The PDK used here is ASAP7 with modified .lib files: the timing, capacitance and power values were changed, while the .lef, .gds and wire RC files are unchanged. All results below are for the modified .lib, and differ from what the original PDK gives.

<file path="src/rtl/imem_loader.sv">
// Packs an MSB-first byte stream into 32-bit words and writes them to the instruction memory.
// Five cycles per word minimum (4 byte beats + 1 write); byte_ready drops outside LOAD, so the source must hold its byte.
module imem_loader #(
  parameter int DEPTH  = 16,
  parameter int ADDR_W = 4
) (
  input  logic              clk,
  input  logic              rst,
  input  logic              start,
  input  logic [ADDR_W:0]   num_words,
  input  logic              byte_valid,
  input  logic [7:0]        byte_data,
  output logic              byte_ready,
  output logic              mem_we,
  output logic [ADDR_W-1:0] mem_addr,
  output logic [31:0]       mem_wdata,
  output logic              busy,
  output logic              done,
  output logic              err,
  output logic [ADDR_W:0]   words_written,
  output logic [31:0]       checksum
);

  typedef enum logic [1:0] {IDLE, LOAD, WRITE, DONE} state_t;

  localparam logic [ADDR_W:0] DEPTH_W = (ADDR_W+1)'(DEPTH);

  state_t            state_q, state_d;
  logic [ADDR_W:0]   n_q, n_d;
  logic [1:0]        cnt_q, cnt_d;
  logic [23:0]       word_q, word_d;
  logic              byte_ready_q, byte_ready_d;
  logic              mem_we_q, mem_we_d;
  logic [ADDR_W-1:0] mem_addr_q, mem_addr_d;
  logic [31:0]       mem_wdata_q, mem_wdata_d;
  logic              busy_q, busy_d;
  logic              done_q, done_d;
  logic              err_q, err_d;
  logic [ADDR_W:0]   words_written_q, words_written_d;
  logic [31:0]       checksum_q, checksum_d;

  logic              too_many;
  logic [ADDR_W:0]   n_clamp;
  logic [ADDR_W:0]   ww_inc;
  logic              byte_acc;

  assign too_many = (num_words > DEPTH_W);
  assign n_clamp  = too_many ? DEPTH_W : num_words;
  assign ww_inc   = words_written_q + 1'b1;
  assign byte_acc = byte_valid && byte_ready_q;

  always_comb begin
    state_d         = state_q;
    n_d             = n_q;
    cnt_d           = cnt_q;
    word_d          = word_q;
    mem_addr_d      = mem_addr_q;
    mem_wdata_d     = mem_wdata_q;
    err_d           = err_q;
    words_written_d = words_written_q;
    checksum_d      = checksum_q;

    case (state_q)
      IDLE: begin
        if (start) begin
          n_d             = n_clamp;
          err_d           = too_many;
          words_written_d = '0;
          checksum_d      = '0;
          cnt_d           = '0;
          state_d         = (n_clamp == '0) ? DONE : LOAD;
        end
      end
      LOAD: begin
        if (byte_acc) begin
          word_d = {word_q[15:0], byte_data};
          cnt_d  = cnt_q + 2'd1;
          if (cnt_q == 2'd3) begin
            state_d     = WRITE;
            mem_addr_d  = words_written_q[ADDR_W-1:0];
            mem_wdata_d = {word_q, byte_data};
          end
        end
      end
      WRITE: begin
        words_written_d = ww_inc;
        checksum_d      = checksum_q + mem_wdata_q;
        state_d         = (ww_inc == n_q) ? DONE : LOAD;
      end
      default: state_d = IDLE;
    endcase

    // Status strobes are decoded from the next state so they line up with it after the edge.
    byte_ready_d = (state_d == LOAD);
    mem_we_d     = (state_d == WRITE);
    busy_d       = (state_d == LOAD) || (state_d == WRITE);
    done_d       = (state_d == DONE);
  end

  always_ff @(posedge clk) begin
    if (rst) begin
      state_q         <= IDLE;
      n_q             <= '0;
      cnt_q           <= '0;
      word_q          <= '0;
      byte_ready_q    <= 1'b0;
      mem_we_q        <= 1'b0;
      mem_addr_q      <= '0;
      mem_wdata_q     <= '0;
      busy_q          <= 1'b0;
      done_q          <= 1'b0;
      err_q           <= 1'b0;
      words_written_q <= '0;
      checksum_q      <= '0;
    end else begin
      state_q         <= state_d;
      n_q             <= n_d;
      cnt_q           <= cnt_d;
      word_q          <= word_d;
      byte_ready_q    <= byte_ready_d;
      mem_we_q        <= mem_we_d;
      mem_addr_q      <= mem_addr_d;
      mem_wdata_q     <= mem_wdata_d;
      busy_q          <= busy_d;
      done_q          <= done_d;
      err_q           <= err_d;
      words_written_q <= words_written_d;
      checksum_q      <= checksum_d;
    end
  end

  assign byte_ready    = byte_ready_q;
  assign mem_we        = mem_we_q;
  assign mem_addr      = mem_addr_q;
  assign mem_wdata     = mem_wdata_q;
  assign busy          = busy_q;
  assign done          = done_q;
  assign err           = err_q;
  assign words_written = words_written_q;
  assign checksum      = checksum_q;

endmodule

</file>
<file path="config.mk">
export PLATFORM = asap7
export DESIGN_NAME = imem_loader
export DESIGN_NICKNAME = d
export VERILOG_FILES = /design/src/rtl/imem_loader.sv
export SDC_FILE = /design/constraint.sdc
export NUM_CORES = 1
export LEC_CHECK = 0
export BC_NLDM_LIB_FILES = /design/modified/asap7sc7p5t_AO_RVT_FF_nldm_211120.lib /design/modified/asap7sc7p5t_INVBUF_RVT_FF_nldm_220122.lib /design/modified/asap7sc7p5t_OA_RVT_FF_nldm_211120.lib /design/modified/asap7sc7p5t_SIMPLE_RVT_FF_nldm_211120.lib /design/modified/asap7sc7p5t_SEQ_RVT_FF_nldm_220123.lib
export BUFFER_PORTS_ARGS = -buffer_cell BUFx3_ASAP7_75t_R
export CAP_MARGIN = 20
export CORE_ASPECT_RATIO = 1.2
export CORE_MARGIN = 1.5
export CORE_UTILIZATION = 40
export CORNER = BC
export DETAILED_ROUTE_END_ITERATION = 16
export GPL_ROUTABILITY_DRIVEN = 0
export HOLD_SLACK_MARGIN = 2.0
export SLEW_MARGIN = 0
export SYNTH_ARGS = -nofsm -noshare
export SYNTH_HDL_FRONTEND = slang
export SYNTH_SLANG_ARGS = --single-unit
</file>
<file path="constraint.sdc">
# times in ps, capacitances in fF
create_clock -name clk -period 1050 [get_ports clk]
set_input_delay 105 -clock clk [delete_from_list [all_inputs] [get_ports clk]]
set_output_delay 105 -clock clk [all_outputs]
set_load 5 [all_outputs]
</file>
<file path="asap7_excerpts/config.mk">
# Excerpt of asap7/config.mk
# The design's config.mk overrides what is set with ?=.
export DONT_USE_CELLS          = *x1p*_ASAP7* *xp*_ASAP7*
export DONT_USE_CELLS          += SDF* ICG*
export IO_PLACER_H             ?= M4
export IO_PLACER_V             ?= M5
export MIN_ROUTING_LAYER       ?= M2
export MIN_CLK_ROUTING_LAYER   ?= M4
export MAX_ROUTING_LAYER       ?= M7
</file>
<file path="asap7_excerpts/tech.lef">
# Excerpt of asap7/lef/asap7_tech_1x_201209.lef
LAYER M1
  TYPE ROUTING ;
  DIRECTION VERTICAL ;
  PITCH 0.036 ;
  WIDTH 0.018 ;
END M1
LAYER M2
  TYPE ROUTING ;
  DIRECTION HORIZONTAL ;
  WIDTH 0.018 ;
  PITCH 0.045 0.036 ;
END M2
LAYER M3
  TYPE ROUTING ;
  DIRECTION VERTICAL ;
  PITCH 0.036 ;
  WIDTH 0.018 ;
END M3
LAYER M4
  TYPE ROUTING ;
  DIRECTION HORIZONTAL ;
  PITCH 0.048 ;
  WIDTH 0.024 ;
END M4
LAYER M5
  TYPE ROUTING ;
  DIRECTION VERTICAL ;
  PITCH 0.048 ;
  WIDTH 0.024 ;
END M5
LAYER M6
  TYPE ROUTING ;
  DIRECTION HORIZONTAL ;
  PITCH 0.064 ;
  WIDTH 0.032 ;
END M6
LAYER M7
  TYPE ROUTING ;
  DIRECTION VERTICAL ;
  PITCH 0.064 ;
  WIDTH 0.032 ;
  TYPE ROUTING ;
  DIRECTION VERTICAL ;
END M7
# Excerpt of asap7/lef/asap7sc7p5t_28_R_1x_220121a.lef
SITE asap7sc7p5t
  CLASS CORE ;
  SIZE 0.054 BY 0.270 ;
END asap7sc7p5t
</file>
<file path="asap7_excerpts/setRC.tcl">
# Excerpt of asap7/setRC.tcl
# Resistance in kohm and capacitance in fF, per um of wire. Final timing uses extracted values instead.
set_layer_rc -layer M2 -resistance 4.62311E-02 -capacitance 1.84542E-01
set_layer_rc -layer M3 -resistance 3.63251E-02 -capacitance 1.53955E-01
set_layer_rc -layer M4 -resistance 2.03083E-02 -capacitance 1.89434E-01
set_layer_rc -layer M5 -resistance 1.93005E-02 -capacitance 1.71593E-01
set_layer_rc -layer M6 -resistance 1.18619E-02 -capacitance 1.76146E-01
set_layer_rc -layer M7 -resistance 1.25311E-02 -capacitance 1.47030E-01
set_wire_rc -signal -resistance 3.23151E-02 -capacitance 1.73323E-01
set_wire_rc -clock -resistance 5.13971E-02 -capacitance 1.44549E-01
</file>
<file path="asap7_excerpts/modified/cells.lib">
/* modified .lib (not the original values) */
/* An excerpt, not the whole library; the values are the modified ones that the flow read. It holds,
   for a selection of cell families, the type with the most total area after synthesis (run 1). It
   also covers part of the worst setup path after layout (run 1). Delay tables are given for some
   arcs of that path, cut to the rows and columns near its slews and loads. Further tables are
   examples, with their first few index points only. All files have the units and conditions of the
   first. Everything else is left out. */
/* /design/modified/asap7sc7p5t_AO_RVT_FF_nldm_211120.lib (modified) */
library (asap7sc7p5t_AO_RVT_FF_nldm_211120) {
  delay_model : table_lookup;
  capacitive_load_unit (1,ff);
  leakage_power_unit : "1pW";
  time_unit : "1ps";
  voltage_unit : "1V";
  input_threshold_pct_fall : 50;
  input_threshold_pct_rise : 50;
  nom_voltage : 0.77;
  output_threshold_pct_fall : 50;
  output_threshold_pct_rise : 50;
  slew_lower_threshold_pct_fall : 10;
  slew_lower_threshold_pct_rise : 10;
  slew_upper_threshold_pct_fall : 90;
  slew_upper_threshold_pct_rise : 90;
  lu_table_template (delay_template_7x7_x1) {
    variable_1 : input_net_transition;
    variable_2 : total_output_net_capacitance;
  }
  power_lut_template (power_template_7x7_x1) {
    variable_1 : input_transition_time;
    variable_2 : total_output_net_capacitance;
  }
  cell (AO21x1_ASAP7_75t_R) {
    area : 0.08748;
    leakage_power () {
      value : 56.5904;
    }
    pin (Y) {
      direction : output;
      function : "(A1 * A2) + (B)";
      timing () {
        related_pin : "A1";
        timing_sense : positive_unate;
        timing_type : combinational;
        cell_rise (delay_template_7x7_x1) {
          index_1 ("5, 10");
          index_2 ("0.72, 1.44, 2.88");
          values ( \
            "13.1669, 15.5959, 19.9466", \
            "14.1044, 16.5374, 20.8823" \
          );
        }
      }
      internal_power () {
        related_pin : "B";
        when : "(!A1 * !A2)";
        rise_power (power_template_7x7_x1) {
          index_1 ("5, 10");
          index_2 ("0.72, 1.44, 2.88");
          values ( \
            "0.143247, 0.149986, 0.155831", \
            "0.136369, 0.141915, 0.147964" \
          );
        }
      }
    }
    pin (A1) {
      direction : input;
      capacitance : 0.471206;
    }
    pin (A2) {
      direction : input;
      capacitance : 0.481971;
    }
    pin (B) {
      direction : input;
      capacitance : 0.482192;
    }
  }
}
/* /design/modified/asap7sc7p5t_INVBUF_RVT_FF_nldm_220122.lib (modified) */
library (asap7sc7p5t_INVBUF_RVT_FF_nldm_211120) {
  lu_table_template (delay_template_7x7_x1) {
    variable_1 : input_net_transition;
    variable_2 : total_output_net_capacitance;
  }
  cell (BUFx2_ASAP7_75t_R) {
    area : 0.0729;
    leakage_power () {
      value : 60.0152;
    }
    pin (Y) {
      direction : output;
      function : "A";
      timing () {
        related_pin : "A";
        timing_sense : positive_unate;
        timing_type : combinational;
        cell_rise (delay_template_7x7_x1) {
          index_1 ("5, 10, 20");
          index_2 ("1.44, 2.88");
          values ( \
            "26.5643, 31.3518", \
            "29.7562, 34.5315", \
            "35.4129, 40.1584" \
          );
        }
      }
    }
    pin (A) {
      direction : input;
      capacitance : 0.502027;
    }
  }
  cell (INVx1_ASAP7_75t_R) {
    area : 0.04374;
    leakage_power () {
      value : 43.3795;
    }
    pin (Y) {
      direction : output;
      function : "!A";
      timing () {
        related_pin : "A";
        timing_sense : negative_unate;
        timing_type : combinational;
        cell_fall (delay_template_7x7_x1) {
          index_1 ("40, 80");
          index_2 ("2.88, 5.76, 11.52, 23.04");
          values ( \
            "24.8634, 36.2424, 54.4062, 89.7375", \
            "31.9479, 47.3838, 70.5366, 106.555" \
          );
        }
      }
    }
    pin (A) {
      direction : input;
      capacitance : 0.676879;
    }
  }
}
/* /design/modified/asap7sc7p5t_OA_RVT_FF_nldm_211120.lib (modified) */
library (asap7sc7p5t_OA_RVT_FF_nldm_211120) {
  lu_table_template (delay_template_7x7_x1) {
    variable_1 : input_net_transition;
    variable_2 : total_output_net_capacitance;
  }
  power_lut_template (power_template_7x7_x1) {
    variable_1 : input_transition_time;
    variable_2 : total_output_net_capacitance;
  }
  cell (OA211x2_ASAP7_75t_R) {
    area : 0.11664;
    leakage_power () {
      value : 98.883;
    }
    pin (Y) {
      direction : output;
      function : "(A1 * B * C) + (A2 * B * C)";
      timing () {
        related_pin : "A1";
        timing_sense : positive_unate;
        timing_type : combinational;
        cell_rise (delay_template_7x7_x1) {
          index_1 ("5, 10");
          index_2 ("1.44, 2.88, 5.76");
          values ( \
            "37.5565, 43.1524, 52.3947", \
            "40.3107, 45.7209, 55.0077" \
          );
        }
      }
      internal_power () {
        related_pin : "C";
        when : "(!A1 * A2 * B)";
        rise_power (power_template_7x7_x1) {
          index_1 ("5, 10, 20");
          index_2 ("1.44, 2.88, 5.76");
          values ( \
            "0.232196, 0.238266, 0.247609", \
            "0.230043, 0.235908, 0.245331", \
            "0.22737, 0.232325, 0.235214" \
          );
        }
      }
    }
    pin (A1) {
      direction : input;
      capacitance : 0.589871;
    }
    pin (A2) {
      direction : input;
      capacitance : 0.621757;
    }
    pin (B) {
      direction : input;
      capacitance : 0.476349;
    }
    pin (C) {
      direction : input;
      capacitance : 0.487514;
    }
  }
}
/* /design/modified/asap7sc7p5t_SIMPLE_RVT_FF_nldm_211120.lib (modified) */
library (asap7sc7p5t_SIMPLE_RVT_FF_nldm_250407) {
  lu_table_template (delay_template_7x7) {
    variable_1 : input_net_transition;
    variable_2 : total_output_net_capacitance;
  }
  cell (AND2x2_ASAP7_75t_R) {
    area : 0.08748;
    cell_leakage_power : 80.4228;
    leakage_power () {
      value : 80.4228;
    }
    pin (Y) {
      direction : output;
      function : "(A * B)";
      timing () {
        related_pin : "B";
        timing_sense : positive_unate;
        timing_type : combinational;
        cell_rise (delay_template_7x7) {
          index_1 ("20, 40, 80, 160");
          index_2 ("1.44, 2.88");
          values ( \
            "35.1071, 39.8056", \
            "41.736, 46.5294", \
            "50.3596, 55.2408", \
            "60.6633, 65.9553" \
          );
        }
      }
    }
    pin (A) {
      direction : input;
      capacitance : 0.565527;
    }
    pin (B) {
      direction : input;
      capacitance : 0.577011;
    }
  }
  cell (AND3x1_ASAP7_75t_R) {
    area : 0.08748;
    pin (Y) {
      direction : output;
      function : "(A * B * C)";
      timing () {
        related_pin : "A";
        timing_sense : positive_unate;
        timing_type : combinational;
        cell_rise (delay_template_7x7) {
          index_1 ("80, 160, 320");
          index_2 ("2.88, 5.76, 11.52");
          values ( \
            "66.3194, 81.62, 110.748", \
            "79.5225, 94.8009, 123.683", \
            "98.6269, 114.304, 143.267" \
          );
        }
      }
    }
    pin (A) {
      direction : input;
      capacitance : 0.653322;
    }
    pin (B) {
      direction : input;
      capacitance : 0.612447;
    }
    pin (C) {
      direction : input;
      capacitance : 0.645417;
    }
  }
  cell (AND4x2_ASAP7_75t_R) {
    area : 0.11664;
    pin (Y) {
      direction : output;
      function : "(A * B * C * D)";
      timing () {
        related_pin : "C";
        timing_sense : positive_unate;
        timing_type : combinational;
        cell_fall (delay_template_7x7) {
          index_1 ("40, 80, 160");
          index_2 ("11.52, 23.04, 46.08");
          values ( \
            "67.4713, 92.8041, 143.156", \
            "80.2643, 105.561, 155.914", \
            "97.6483, 123.048, 173.403" \
          );
        }
      }
    }
    pin (A) {
      direction : input;
      capacitance : 0.656848;
    }
    pin (B) {
      direction : input;
      capacitance : 0.613642;
    }
    pin (C) {
      direction : input;
      capacitance : 0.611367;
    }
    pin (D) {
      direction : input;
      capacitance : 0.629098;
    }
  }
  cell (MAJx2_ASAP7_75t_R) {
    area : 0.13122;
    cell_leakage_power : 203.87;
    leakage_power () {
      value : 203.87;
    }
    pin (Y) {
      direction : output;
      function : "(A * B) + (A * C) + (B * C)";
      timing () {
        related_pin : "A";
        timing_sense : positive_unate;
        timing_type : combinational;
        cell_rise (delay_template_7x7) {
          index_1 ("5, 10, 20");
          index_2 ("1.44, 2.88");
          values ( \
            "19.0902, 22.0437", \
            "20.7494, 23.6983", \
            "24.0314, 26.9716" \
          );
        }
      }
    }
    pin (A) {
      direction : input;
      capacitance : 0.514869;
    }
    pin (B) {
      direction : input;
      capacitance : 0.975546;
    }
    pin (C) {
      direction : input;
      capacitance : 0.840107;
    }
  }
  cell (NAND2x1_ASAP7_75t_R) {
    area : 0.08748;
    cell_leakage_power : 82.5158;
    leakage_power () {
      value : 82.5158;
    }
    pin (Y) {
      direction : output;
      function : "(!A) + (!B)";
      timing () {
        related_pin : "B";
        timing_sense : negative_unate;
        timing_type : combinational;
        cell_rise (delay_template_7x7) {
          index_1 ("80, 160, 320");
          index_2 ("11.52, 23.04, 46.08");
          values ( \
            "70.8398, 106.413, 176.623", \
            "95.4424, 138.575, 209.353", \
            "130.831, 187.569, 273.955" \
          );
        }
      }
    }
    pin (A) {
      direction : input;
      capacitance : 1.1653;
    }
    pin (B) {
      direction : input;
      capacitance : 1.16699;
    }
  }
  cell (NOR2x1_ASAP7_75t_R) {
    area : 0.08748;
    cell_leakage_power : 35.3221;
    leakage_power () {
      value : 35.3221;
    }
    pin (Y) {
      direction : output;
      function : "(!A * !B)";
      timing () {
        related_pin : "A";
        timing_sense : negative_unate;
        timing_type : combinational;
        cell_rise (delay_template_7x7) {
          index_1 ("5, 10, 20");
          index_2 ("0.72, 1.44");
          values ( \
            "13.5916, 17.3757", \
            "16.0329, 19.9378", \
            "19.1781, 23.8339" \
          );
        }
      }
    }
    pin (A) {
      direction : input;
      capacitance : 0.871552;
    }
    pin (B) {
      direction : input;
      capacitance : 0.883352;
    }
  }
  cell (OR3x1_ASAP7_75t_R) {
    area : 0.08748;
    cell_leakage_power : 64.0699;
    leakage_power () {
      value : 64.0699;
    }
    pin (Y) {
      direction : output;
      function : "(A) + (B) + (C)";
      timing () {
        related_pin : "A";
        timing_sense : positive_unate;
        timing_type : combinational;
        cell_rise (delay_template_7x7) {
          index_1 ("5, 10");
          index_2 ("0.72, 1.44, 2.88");
          values ( \
            "13.3806, 16.1686, 21.3942", \
            "15.2655, 18.057, 23.2927" \
          );
        }
      }
    }
    pin (A) {
      direction : input;
      capacitance : 0.725601;
    }
    pin (B) {
      direction : input;
      capacitance : 0.680638;
    }
    pin (C) {
      direction : input;
      capacitance : 0.717357;
    }
  }
  cell (XOR2x2_ASAP7_75t_R) {
    area : 0.16038;
    cell_leakage_power : 173.492;
    leakage_power () {
      value : 173.492;
    }
    pin (Y) {
      direction : output;
      function : "(A * !B) + (!A * B)";
      timing () {
        related_pin : "A";
        timing_sense : non_unate;
        timing_type : combinational;
        cell_rise (delay_template_7x7) {
          index_1 ("5, 10, 20");
          index_2 ("1.44, 2.88");
          values ( \
            "31.451, 34.9709", \
            "33.4488, 36.9744", \
            "36.9233, 40.4518" \
          );
        }
      }
    }
    pin (A) {
      direction : input;
      capacitance : 0.826536;
    }
    pin (B) {
      direction : input;
      capacitance : 0.897844;
    }
  }
}
/* /design/modified/asap7sc7p5t_SEQ_RVT_FF_nldm_220123.lib (modified) */
library (asap7sc7p5t_SEQ_RVT_FF_nldm_220123) {
  lu_table_template (delay_template_7x7) {
    variable_1 : input_net_transition;
    variable_2 : total_output_net_capacitance;
  }
  power_lut_template (passive_power_template_7x1) {
    variable_1 : input_transition_time;
  }
  cell (DFFHQNx1_ASAP7_75t_R) {
    area : 0.2916;
    leakage_power () {
      value : 168.782;
    }
    pin (QN) {
      direction : output;
      function : "IQN";
      timing () {
        related_pin : "CLK";
        timing_sense : non_unate;
        timing_type : rising_edge;
        cell_rise (delay_template_7x7) {
          index_1 ("20, 40, 80");
          index_2 ("1.44, 2.88, 5.76, 11.52");
          values ( \
            "49.47, 56.0048, 66.9466, 86.095", \
            "53.9243, 60.4568, 71.3972, 90.5454", \
            "59.7127, 66.2466, 77.1887, 96.3246" \
          );
        }
      }
    }
    pin (CLK) {
      direction : input;
      capacitance : 0.53767;
      internal_power () {
        when : "(!D * !QN)";
        fall_power (passive_power_template_7x1) {
          index_1 ("5, 10");
          values ( \
            "1.1898, 1.18019" \
          );
        }
      }
    }
    pin (D) {
      direction : input;
      capacitance : 0.639991;
    }
    ff (IQN,IQNN) {
      clocked_on : "CLK";
      next_state : "!D";
    }
  }
}
</file>
# results with the modified .lib
# Word level (Yosys, flattened, before mapping)

Index checks and enable logic that the tools add are counted.

Register bits: 111
Latch bits: 0
Memory bits (writable): 0
Bits in read-only memories: 0
Input bits: 17
Output and inout port bits: 78
Word-level logic and storage cells: 51
Memories kept: 0

$add $sub $neg: 3
$mul: 0
Div/mod/pow operators: 0
$lt $le $gt $ge: 1
Equal/unequal tests: 9
Shift-type cells: 0
Muxes and demuxes: 14
Bitwise operators: 0
Reductions and logical operators: 11

Operators with widths:

| kind                                          | count |
|---|---|
| one-hot mux 32 bit (2 select lines)           | 1 |
| adder 32 bit                                  | 1 |
| two-way mux 32 bit                            | 1 |
| two-way mux 2 bit                             | 7 |
| two-way mux 5 bit                             | 2 |
| one-hot mux 5 bit (2 select lines)            | 1 |
| == test 2 bit, second input constant          | 4 |
| one-hot mux 2 bit (3 select lines)            | 1 |
| AND reduction 2 bit                           | 3 |
| AND reduction 3 bit                           | 2 |
| adder 5 x 1 -> 5 bit, second input constant   | 1 |
| == test 5 bit                                 | 1 |
| > comparator 5 bit, second input constant     | 1 |
| logical NOT 5 bit                             | 1 |
| == test 2 x 1 -> 1 bit, second input constant | 2 |
| != test 2 bit, second input constant          | 2 |
| one-hot mux 2 bit (2 select lines)            | 1 |
| nonzero test 2 bit                            | 2 |
| adder 2 x 1 -> 2 bit, second input constant   | 1 |
| logical NOT 2 bit                             | 1 |
| logical AND 1 bit                             | 1 |
| logical OR 1 bit                              | 1 |

# Depth between registers and ports, before layout

Gate-level depths: netlist (run 1).

Depth in word-level cells: 8
Depth in mapped cells: 11
Mapped depth without buffers: 11

# Worst setup path after synthesis (run 1)

OpenSTA, ideal clock, no wires.

Path type: register to register
Start: reg checksum_q[1] (netlist: checksum[1])
End: reg checksum_q[22] (netlist: checksum[22])
Setup time: 13.7 ps
Data arrival time: 449.2 ps
Required time: 1036.3 ps
Path slack: 587.1 ps
Cell stages (with the launch flop): 11
Buffers on the path: 0
Period minus slack after synthesis: 462.9 ps
Path through: DFFHQNx1 INVx1 FAx1 MAJx2 OA221x2 AO21x1 OA221x2 OA21x2 OA211x2 OA211x2 OA21x2

Longest elaborated chain between the ends: 2

RTL lines:

| element                             | RTL line | source |
|---|---|---|
| from (decl)                         | 40       | `logic [31:0] checksum_q, checksum_d;` |
| from (signal assigned)              | 128      | `checksum_q <= checksum_d;` |
| adder 32 bit                        | 87       | `checksum_d = checksum_q + mem_wdata_q;` |
| one-hot mux 32 bit (2 select lines) | 63       | `case (state_q)` |

No other way between the ends.
A chain may end at the register's enable or synchronous reset.

# Worst setup path after layout (run 1)

Start: reg state_q[0]
End: reg byte_ready_q (netlist: byte_ready)

Longest elaborated chain between the ends: 4
Elaborated cells between the ends (all ways): 8
Those cells by class: 3 x eq/ne; 4 x mux; 1 x reduce/logical

RTL lines:

| element                              | RTL line | source |
|---|---|---|
| from (decl)                          | 28       | `state_t state_q, state_d;` |
| from (signal assigned)               | 116      | `state_q <= state_d;` |
| two-way mux 2 bit                    | 78       | `if (cnt_q == 2'd3) begin` |
| two-way mux 2 bit                    | 75       | `if (byte_acc) begin` |
| one-hot mux 2 bit (3 select lines) * | 63       |  |
| == test 2 x 1 -> 1 bit *             | 94       | `byte_ready_d = (state_d == LOAD);` |
| to (signal assigned)                 | 120      | `byte_ready_q <= byte_ready_d;` |
| to (decl)                            | 32       | `logic byte_ready_q, byte_ready_d;` |

Mark *: on every way between the ends. The rest lies on a longest branch, timed or not.

# The excerpt's cells in the synthesized netlist (run 1)

Instances and area:

| cell             | count | area of all instances (um2) |
|---|---|---|
| DFFHQNx1         | 111   | 32.368 |
| OA211x2          | 70    | 8.165 |
| AO21x1           | 64    | 5.599 |
| INVx1            | 122   | 5.336 |
| NAND2x1          | 59    | 5.161 |
| XOR2x2           | 32    | 5.132 |
| BUFx2            | 58    | 4.228 |
| MAJx2            | 30    | 3.937 |
| OR3x1            | 39    | 3.412 |
| AND2x2           | 38    | 3.324 |
| AND3x1           | 36    | 3.149 |
| NOR2x1           | 31    | 2.712 |
| AND4x2           | 1     | 0.117 |
| other types (28) | 228   | 27.746 |
| all cells        | 919   | 110.385 |

# Slew, load and delay along the final worst setup path (run 1)

Loads are pin plus wire capacitance. Wire resistance can move a delay away from a plain table lookup.

Path type: register to register
Launch clock arrival: 114.8 ps

Arc by arc:

| cell     | arc       | edge in and out | wire delay to the input (ps) | input transition (ps) | fanout | load capacitance (fF) | arc delay (ps) | output arrival (ps) |
|---|---|---|---|---|---|---|---|---|
| DFFHQNx1 | CLK -> QN | rise -> rise    | 0.0                          | 56.2                  | 7      | 5.57                  | 72.7           | 187.5 |
| INVx1    | A -> Y    | rise -> fall    | 0.6                          | 50.5                  | 8      | 8.06                  | 46.4           | 234.5 |
| AND4x2   | C -> Y    | fall -> fall    | 1.2                          | 67.4                  | 28     | 22.57                 | 96.3           | 332.0 |
| NAND2x1  | B -> Y    | fall -> rise    | 6.3                          | 121.9                 | 37     | 30.40                 | 141.3          | 479.7 |
| AND3x1   | A -> Y    | rise -> rise    | 11.2                         | 241.4                 | 4      | 3.05                  | 90.0           | 580.9 |
| AND2x2   | B -> Y    | rise -> rise    | 0.3                          | 47.9                  | 1      | 0.68                  | 40.9           | 622.0 |

Data arrival time: 622.0 ps
Required time: 1151.4 ps
Path slack: 529.4 ps

# results with the modified .lib
==> impl_metrics.ini, run 1 <==
[yosys]
synth_comb_area_leader = compound AO/OA/AOI/OAI gates
syn_inst = 919
ys_seq_area_share_pct = 29.3
synth_warnings = 1
synth_top_area_share_pct = 29.3
syn_area_sq_um = 110
yosys.cell_types.count = 41
synth_top_area_cell = DFFHQNx1
synth.area.top_cells = DFFHQNx1 29%, OA211x2 7.4%, AO21x1 5.1%
synth-simple-area-share_pct = 23.4
async_reset_ff_share_pct = 0
syn_nets = 937
synthFlopType = DFFHQNx1
synth.avg_cell_area_sq_um = 0.120
synth_compound_area_share_pct = 25.9
synth_fa_ha_area_share_pct = 3.75
synth_xor_area_share_pct = 7.99
synth.ff_latch_count = 111

[worst_setup_path]
cp-start-kind = flip-flop
worstPathMaxFanout = 37
criticalPathCategory = reg -> reg
reg2reg_depth = 5
end_kind = flip-flop
arrival_ps = 622
cp_data_required_time_ps = 1151
r2r_start = state_q[0]
rrSetupSlack_ps = 529
r2r-end = byte_ready

[clock_tree]
clk_latency_ps = 119
cts.sinks = 111
cts_tree = done
cts_max_level = 3
cts_inserted_buffers = 9
holdBufCountCts = 0
cts-root-buf = BUFx4
clockBufferDepth = 2
cts_resized = 0
path_clk_slew_ps = 56
cts_setup_buffers = 0

[floorplan]
start_util_pct = 41.0
die_y_um = 21.2
rows = 66
die_w_um = 18.2
io_pins = 95
core-area_sq_um = 269
die_area_sq_um = 385

[run]
max-cap-violations = 0

[route]
remaining_drc_errors = 0
via_count = 8145
wl_m3_um = 1310
first_pass_iters = 4
drtIter0Drc = 222
avgViaCountPerCell = 7.41
drt-total-wl_um = 2570
drt-m2-wl_um = 1040
dr_wl_m4_um = 156
ant_nets = 0
wire_per_inst_um = 2.34

[cells_and_area]
drive_gt1_share_pct = 42.6
nFillCells = 1458
final_common_cell = INVx1
final_cell_mix = 121 x INVx1, 111 x DFFHQNx1, 99 x BUFx3
syn_to_final_growth_pct = 9.10
fin_nets = 980
n_antenna_cell = 0

[global_routing]
grtUsageTotal_pct = 8.02
overflow = 0
grt_max_degree = 68
grt_pass1_wl_um = 3940
grt_pass1_vias = 7411

[timing]
min_period_ps = 521
fin_crit_sh_pct = 49.6
slew_violations = 0
fmax_ghz = 1.92
hold_violations = 0
fin_tns_setup_ps = 0
finalSetupViolCount = 0
rsz0062_at_grt = false
tightest_slew_ps = 244
slew_headroom_pct = 23.7
fin_skew_ps = 10.7

[power]
p_per_area_nw_per_um2 = 3370
p_leak_nw = 84.3
total_power_w = 0.000406
peakVddDrop_mv = 0.962

[min_path]
whs_path_depth = 2
whs_endpoint = checksum[13]
hold_path.class = in -> reg
min_from = rst

[placed_design]
dpl.hpwl_um = 1910
io_buffers = 94

[status]
status = complete, no violations
-- critical path, cell delays in order, from the launching register on --
cell and delay (ps):
DFFHQNx1 73, INVx1 46, AND4x2 96, NAND2x1 141
AND3x1 90, AND2x2 41
-- power by group --
group | switching (W) | internal [W]
Clock | 0.0000646 | 0.0000519
Combinational | 0.0000122 | 0.0000101
Sequential | 0.00000142 | 0.000266
-- worst max path at each step --
stage / endpoint / start / cells past startpoint
global placement: mem_wdata[4] / rst / 4
floorplan: checksum[22] / checksum[1] / 10
detailed placement: byte_ready / byte_valid / 5
global route: byte_ready / state_q[0] / 5
CTS: byte_ready / state_q[0] / 5
finish: byte_ready / state_q[0] / 5
-- cells by family (layout without fill, tap and decap cells) --
kind of cell,after synthesis,in the layout
compound gates,252,252
fa+ha+maj,31,31
simple gates,281,281
xor+xnor,55,55
flops,111,111
buf+inv,189,237
-- layout make-up --
cell class | instances | area [sq um] | area share [%]
multi-input cells | 619 | 67.4 | 56.0
repair buffers | 99 | 8.66 | 7.19
inverters | 122 | 5.35 | 4.44
well taps | 132 | 3.85 | 3.20
clock buffers | 11 | 1.56 | 1.30
flip-flops and latches | 111 | 32.4 | 26.9
clock inverters | 5 | 1.22 | 1.02
-- sequential cells by signal, indices dropped and copies added (netlist names) --
register	count
state_q	2
mem_addr	4
checksum	32
mem_we	1
busy	1
err	1
done	1
words_written	5
cnt_q	2
byte_ready	1
mem_wdata	32
n_q	5
word_q	24
-- synthesized netlist by cell type, types with 4 or more instances --
library cell / number
INVx1: 122
DFFHQNx1: 111
OA211x2: 70
AO21x1: 64
NAND2x1: 59
BUFx2: 58
OA21x2: 52
OR3x1: 39
AND2x2: 38
AND3x1: 36
OR2x2: 35
XOR2x2: 32
NOR2x1: 31
MAJx2: 30
XNOR2x2: 23
AOI21x1: 22
OR4x1: 13
AND4x1: 12
OAI21x1: 10
NAND3x1: 8
AND5x1: 6
OAI22x1: 6
AO221x1: 4
AOI211x1: 4
-- layer usage --
layer,share of wire (%),track usage (%)
M2,41,18.2
M3,51,16.8
M4,6.1,1.66
M5,2.4,2.02
M6,0,0
M7,0,0
-- metrics by stage --
step	utilization (%)	instances	cell area, sq um	hold WS, ps	setup slack [ps]
floorplan	-	919	110	45.5	587
global placement	43.7	1083	118	47.8	544
detailed placement	43.7	1083	118	47.9	550
CTS	44.7	1099	120	16.1	542
global route	44.7	1099	120	13.3	517
finish	44.7	1099	120	21.1	529
No activity file was read; power rests on OpenSTA's default activity.
==> run 2: changes to the inputs <==
--- a/config.mk
+++ b/config.mk
@@ -5,6 +5,7 @@
 export SDC_FILE = /design/constraint.sdc
 export NUM_CORES = 1
 export LEC_CHECK = 0
+export ABC_AREA = 1
 export BC_NLDM_LIB_FILES = /design/modified/asap7sc7p5t_AO_RVT_FF_nldm_211120.lib /design/modified/asap7sc7p5t_INVBUF_RVT_FF_nldm_220122.lib /design/modified/asap7sc7p5t_OA_RVT_FF_nldm_211120.lib /design/modified/asap7sc7p5t_SIMPLE_RVT_FF_nldm_211120.lib /design/modified/asap7sc7p5t_SEQ_RVT_FF_nldm_220123.lib
 export BUFFER_PORTS_ARGS = -buffer_cell BUFx3_ASAP7_75t_R
 export CAP_MARGIN = 20
==> constraint.sdc (replaced) <==
# times in ps, capacitances in fF
create_clock -name clk -period 470 [get_ports clk]
set_input_delay 47 -clock clk [delete_from_list [all_inputs] [get_ports clk]]
set_output_delay 47 -clock clk [all_outputs]
set_load 5 [all_outputs]
# results with the modified .lib
==> impl_metrics.ini, run 2 <==
[power]
p_switching_w = 0.000195
peakVddDrop_mv = 2.12
cellInternalPower_w = 0.000730
p_comb_share_pct = 5.9
pwr-share-clk_pct = 29.2
p_per_area_nw_per_um2 = 7040
switching_share_pct = 21.0
p_leak_nw = 85.3
seqPwrFrac_pct = 64.9

[timing]
tightest_slew_ps = 171
finalWorstSetupSlack_ps = 62.2
fin_skew_ps = 12.0
slew_headroom_pct = 46.7
slew_violations = 0
fmax_ghz = 2.45
rsz0062_at_grt = false
min_period_ps = 408
fin_tns_setup_ps = 0
hold_violations = 0
finalSetupViolCount = 0
fin_crit_sh_pct = 86.8

[route]
avgViaCountPerCell = 6.45
ant_nets = 0
drtIter0Drc = 138
remaining_drc_errors = 0
wire_per_inst_um = 2.07
first_pass_iters = 3
dr_wl_m4_um = 161
drt-m2-wl_um = 1090
via_count = 8374
drt-total-wl_um = 2690
wl_m3_um = 1380

[global_routing]
overflow = 0
grt_pass1_wl_um = 4180
grtUsageTotal_pct = 8.12
grt_pass1_vias = 7891
grt_max_degree = 38

[yosys]
synth_common_cells = 249 x INVx1, 146 x AOI21x1, 143 x NAND2x1, 111 x DFFHQNx1, 98 x OA21x2
synth.area.top_cells = DFFHQNx1 28%, AOI21x1 15%, NAND2x1 11%
synth.ff_latch_count = 111
async_reset_ff_share_pct = 0
synth_top_area_share_pct = 27.8
ys_seq_area_share_pct = 27.8
synth_warnings = 1
syn_inst = 1053
syn_area_sq_um = 116
synth.avg_cell_area_sq_um = 0.111
syn_nets = 1071
synth_top_area_cell = DFFHQNx1
synth_most_common_cell = INVx1
yosys.cell_types.count = 35
synthFlopType = DFFHQNx1

[min_path]
hold_path.class = in -> reg

[run]
max-cap-violations = 0

[worst_setup_path]
worstPathMaxFanout = 37
cp_cell_sequence = INVx3 -> NAND2x2 -> NOR2x2 -> NAND2x2 -> INVx4 -> NAND2x1 -> INVx2 -> AO21x1 -> BUFx2
cp_data_required_time_ps = 586
arrival_ps = 524
max_stage_delay_ps = 76
end_kind = flip-flop
critPathSlowestCell = NAND2x2
critPathMostFrequentCell = NAND2x2
cp-start-kind = flip-flop
criticalPathCategory = reg -> reg

[floorplan]
start_util_pct = 40.8
io_pins = 95
die_area_sq_um = 403
rows = 68
die_y_um = 21.7
die_w_um = 18.6
core-area_sq_um = 286

[placed_design]
dpl.hpwl_um = 2190
io_buffers = 94
dpl_worst_slack_ps = 91.0

[cells_and_area]
regArea_sq_um = 32.4
final_util_pct = 46.0
multi_input_area_sq_um = 69.1
fin_nets = 1176
drive_gt1_share_pct = 30.4
n_antenna_cell = 0
nFillCells = 1558
final_common_cell = INVx1
syn_to_final_growth_pct = 12.9
final_cell_mix = 248 x INVx1, 146 x AOI21x1, 143 x NAND2x1

[clock_tree]
cts_setup_buffers = 0
cts_tree = done
clockBufferDepth = 2
cts_inserted_buffers = 9
cts.sinks = 111
clk_latency_ps = 122
cts-root-buf = BUFx4
cts_max_level = 3
path_clk_slew_ps = 61

[status]
status = complete, no violations
## run 2: logic make-up after synthesis
logic type | after synthesis | share of synthesized area [%]
AO/OA/AOI/OAI | 320 | 29.9
XOR/XNOR | 63 | 8.68
adder cells (fa/ha/maj) | 10 | 1.19
buffers and inverters | 297 | 12.8
flip-flops | 111 | 27.8
AND/OR/NAND/NOR | 252 | 19.6
## run 2: final cells by class
| type | instances | share of cell area [%] |
|---|---|---|
| inverter | 256 | 8.65 |
| tap | 136 | 3.02 |
| timing repair buffer | 135 | 8.67 |
| sequential | 111 | 24.6 |
| clock inverter | 7 | 1.70 |
| multi-input combinational | 645 | 52.6 |
| clock buffer | 9 | 0.699 |
## run 2: timing repair
item | 4_1_cts | 5_1_grt
gates resized for setup | 0 | 0
hold buffers | 29 | 4
hold endpoints to repair | 26 | 4
## run 2: stage by stage
stage          total power (W)  hold WS (ps)  instance area [sq um]  cells
3_5_place_dp          0.000662          53.3                    126   1250
4_1_cts               0.000926          2.03                    131   1295
6_report              0.000925          17.6                    131   1299
2_1_floorplan         0.000651          49.8                    116   1053
3_3_place_gp          0.000662          52.4                    126   1250
5_1_grt               0.000944          9.68                    131   1299
## run 2: final timing paths
check,endpoint,slack (ps),from,cells after the start
max,mem_wdata[1],62,state_q[0],9
min,word_q[2],18,byte_data[2],4
max reg2reg,mem_wdata[1],62,state_q[0],9
min reg2reg,checksum[0],50,mem_wdata[0],1
## run 2: power groups by stage
stage / combinational [W] / sequential [W] / clock [W]
detailed placement: 0.0000500 / 0.000612 / 0
global placement: 0.0000500 / 0.000612 / 0
global route: 0.0000575 / 0.000602 / 0.000285
CTS: 0.0000543 / 0.000599 / 0.000272
finish: 0.0000547 / 0.000600 / 0.000270
floorplan: 0.0000399 / 0.000612 / 0
## run 2: critical path: cells and delay by family, from the launching register on
kind / cells / cell delay (ps)
compound gates: 1 / 25
buf+inv: 4 / 133
flops: 1 / 67
simple gates: 4 / 159
## run 2: layer usage
| layer | part of all wire (%) | up-vias | global-route usage (%) |
|---|---|---|---|
| M3 | 51 | 286 | 17.1 |
| M2 | 41 | 4579 | 18.7 |
| M1 | - | 3456 | - |
| M5 | 2.0 | 0 | 1.53 |
| M6 | 0 | 0 | 0 |
| M4 | 6.0 | 53 | 1.82 |
| M7 | 0 | - | 0 |
==> run 3: changes to the inputs <==
--- a/config.mk
+++ b/config.mk
@@ -11,12 +11,13 @@
 export CAP_MARGIN = 20
 export CORE_ASPECT_RATIO = 1.2
 export CORE_MARGIN = 1.5
-export CORE_UTILIZATION = 40
+export CORE_UTILIZATION = 45
 export CORNER = BC
 export DETAILED_ROUTE_END_ITERATION = 16
 export GPL_ROUTABILITY_DRIVEN = 0
+export GPL_TIMING_DRIVEN = 0
 export HOLD_SLACK_MARGIN = 2.0
-export SLEW_MARGIN = 0
+export PLACE_DENSITY = 0.68
 export SYNTH_ARGS = -nofsm -noshare
 export SYNTH_HDL_FRONTEND = slang
 export SYNTH_SLANG_ARGS = --single-unit
# results with the modified .lib
==> impl_metrics.ini, run 3 (synthesis gave the netlist of run 2 again) <==
[timing]
slew_headroom_pct = 55.8
fmax_ghz = 2.91
fin_crit_sh_pct = 73.2
finalSetupViolCount = 0
tightest_slew_ps = 141
hold_violations = 0
min_period_ps = 344
fin_tns_setup_ps = 0
fin_skew_ps = 8.07
rsz0062_at_grt = false
hold_slack_ps = 7.44
slew_violations = 0

[placed_design]
io_buffers = 94
dpl.hpwl_um = 2240

[worst_setup_path]
max_stage_delay_ps = 54
cp_cell_sequence = BUFx6f -> INVx3 -> NAND2x2 -> NOR2x2 -> NAND2x2 -> BUFx6f -> OA21x2 -> OA21x2
worstPathMaxFanout = 10
cp_data_required_time_ps = 569
end_kind = flip-flop
arrival_ps = 443
criticalPathCategory = reg -> reg
critPathSlowestCell = DFFHQNx1
reg2reg_depth = 8
r2r_start = state_q[0]
r2r-end = mem_wdata[27]
cp-start-kind = flip-flop
rrSetupSlack_ps = 126

[clock_tree]
clockBufferDepth = 2
cts_inserted_buffers = 9
cts-root-buf = BUFx4
cts.sinks = 111
cts_tree = done
cts_resized = 0
clk_latency_ps = 116
cts_max_level = 3
path_clk_slew_ps = 50

[floorplan]
rows = 64
core-area_sq_um = 253
die_w_um = 17.7
die_y_um = 20.6
io_pins = 95
die_area_sq_um = 364
start_util_pct = 46.0

[min_path]
hold_path.class = in -> reg
min_from = byte_valid
whs_endpoint = state_q[0]
whs_path_depth = 7

[route]
drt-total-wl_um = 2750
avgViaCountPerCell = 6.62
wire_per_inst_um = 2.09
remaining_drc_errors = 0
first_pass_iters = 2
drtIter0Drc = 97
via_count = 8706
ant_nets = 0

[power]
peakVddDrop_mv = 2.03
p_per_area_nw_per_um2 = 6610
total_power_w = 0.000872
p_leak_nw = 86.7

[cells_and_area]
fin_nets = 1201
drive_gt1_share_pct = 31.7
final_cell_mix = 249 x INVx1, 146 x AOI21x1, 143 x NAND2x1
syn_to_final_growth_pct = 13.4
n_antenna_cell = 0
final_util_pct = 52.2
final_common_cell = INVx1

[run]
max-cap-violations = 0

[global_routing]
grt_pass1_wl_um = 4230
overflow = 0
grtUsageTotal_pct = 9.10
grt_pass1_vias = 8022
grt_max_degree = 18

[status]
status = complete, no violations
-- run 3: changes by cell type in the layout (fill, tap and decap cells not counted), sizes merged --
cell	delta
BUF	+28
CKINVDC	-6
INV	+2
-- run 3: repair_timing --
| item | in CTS | in global routing |
|---|---|---|
| hold endpoints to repair | 26 | 0 |
| hold buffers | 25 | 0 |
| setup buffers | 0 | 0 |
-- run 3: through the flow --
| stage | instances | worst slack [ps] | cell area [sq um] |
|---|---|---|---|
| global placement | 1275 | 139 | 128 |
| global route | 1315 | 111 | 132 |
| detailed placement | 1275 | 138 | 128 |
| floorplan | 1053 | 151 | 116 |
| CTS | 1315 | 125 | 132 |
| finish | 1315 | 126 | 132 |
-- run 3: cell type report --
cell class | instances | area (sq um)
clock buffer | 12 | 1.44
sequential | 111 | 32.4
clock inverter | 3 | 0.321
fill | 1438 | 121
tap | 128 | 3.73
timing repair buffer | 119 | 10.0
buffer | 41 | 3.51
inverter | 256 | 11.3
multi-input combinational | 645 | 69.1
-- run 3: how the worst max path moves through the flow --
stage	slack [ps]	depth (start not counted)	from	to
after floorplan	151	11	checksum[1]	checksum[18]
after global placement	139	8	state_q[0]	mem_wdata[29]
after detailed placement	138	11	mem_wdata[0]	checksum[18]
after CTS	125	12	mem_wdata[0]	checksum[26]
after global routing	111	12	checksum[0]	checksum[26]
final	126	8	state_q[0]	mem_wdata[27]
-- run 3: report_power, final --
group          leakage (nW)  switching (W)  internal [W]  total (W)
logic                  65.1      0.0000311     0.0000269  0.0000580
clock network          1.15       0.000129     0.0000907   0.000220
registers              20.5     0.00000170      0.000592   0.000594
-- run 3: critical path: cells and delay by family, from the launching register on --
kind                   cells  cell delay (ps)
and+or+nand+nor            3               96
AOI/OAI and AO/OA          2               77
buffers and inverters      3               97
DFF                        1               54
-- run 3: routing by layer --
layer	vias up	global-route usage (%)	wire length, um
M7	-	0	0
M6	0	0	0
M5	0	1.62	51
M4	56	1.88	173
M3	353	20.6	1480
M2	4791	19.4	1050
M1	3506	-	-
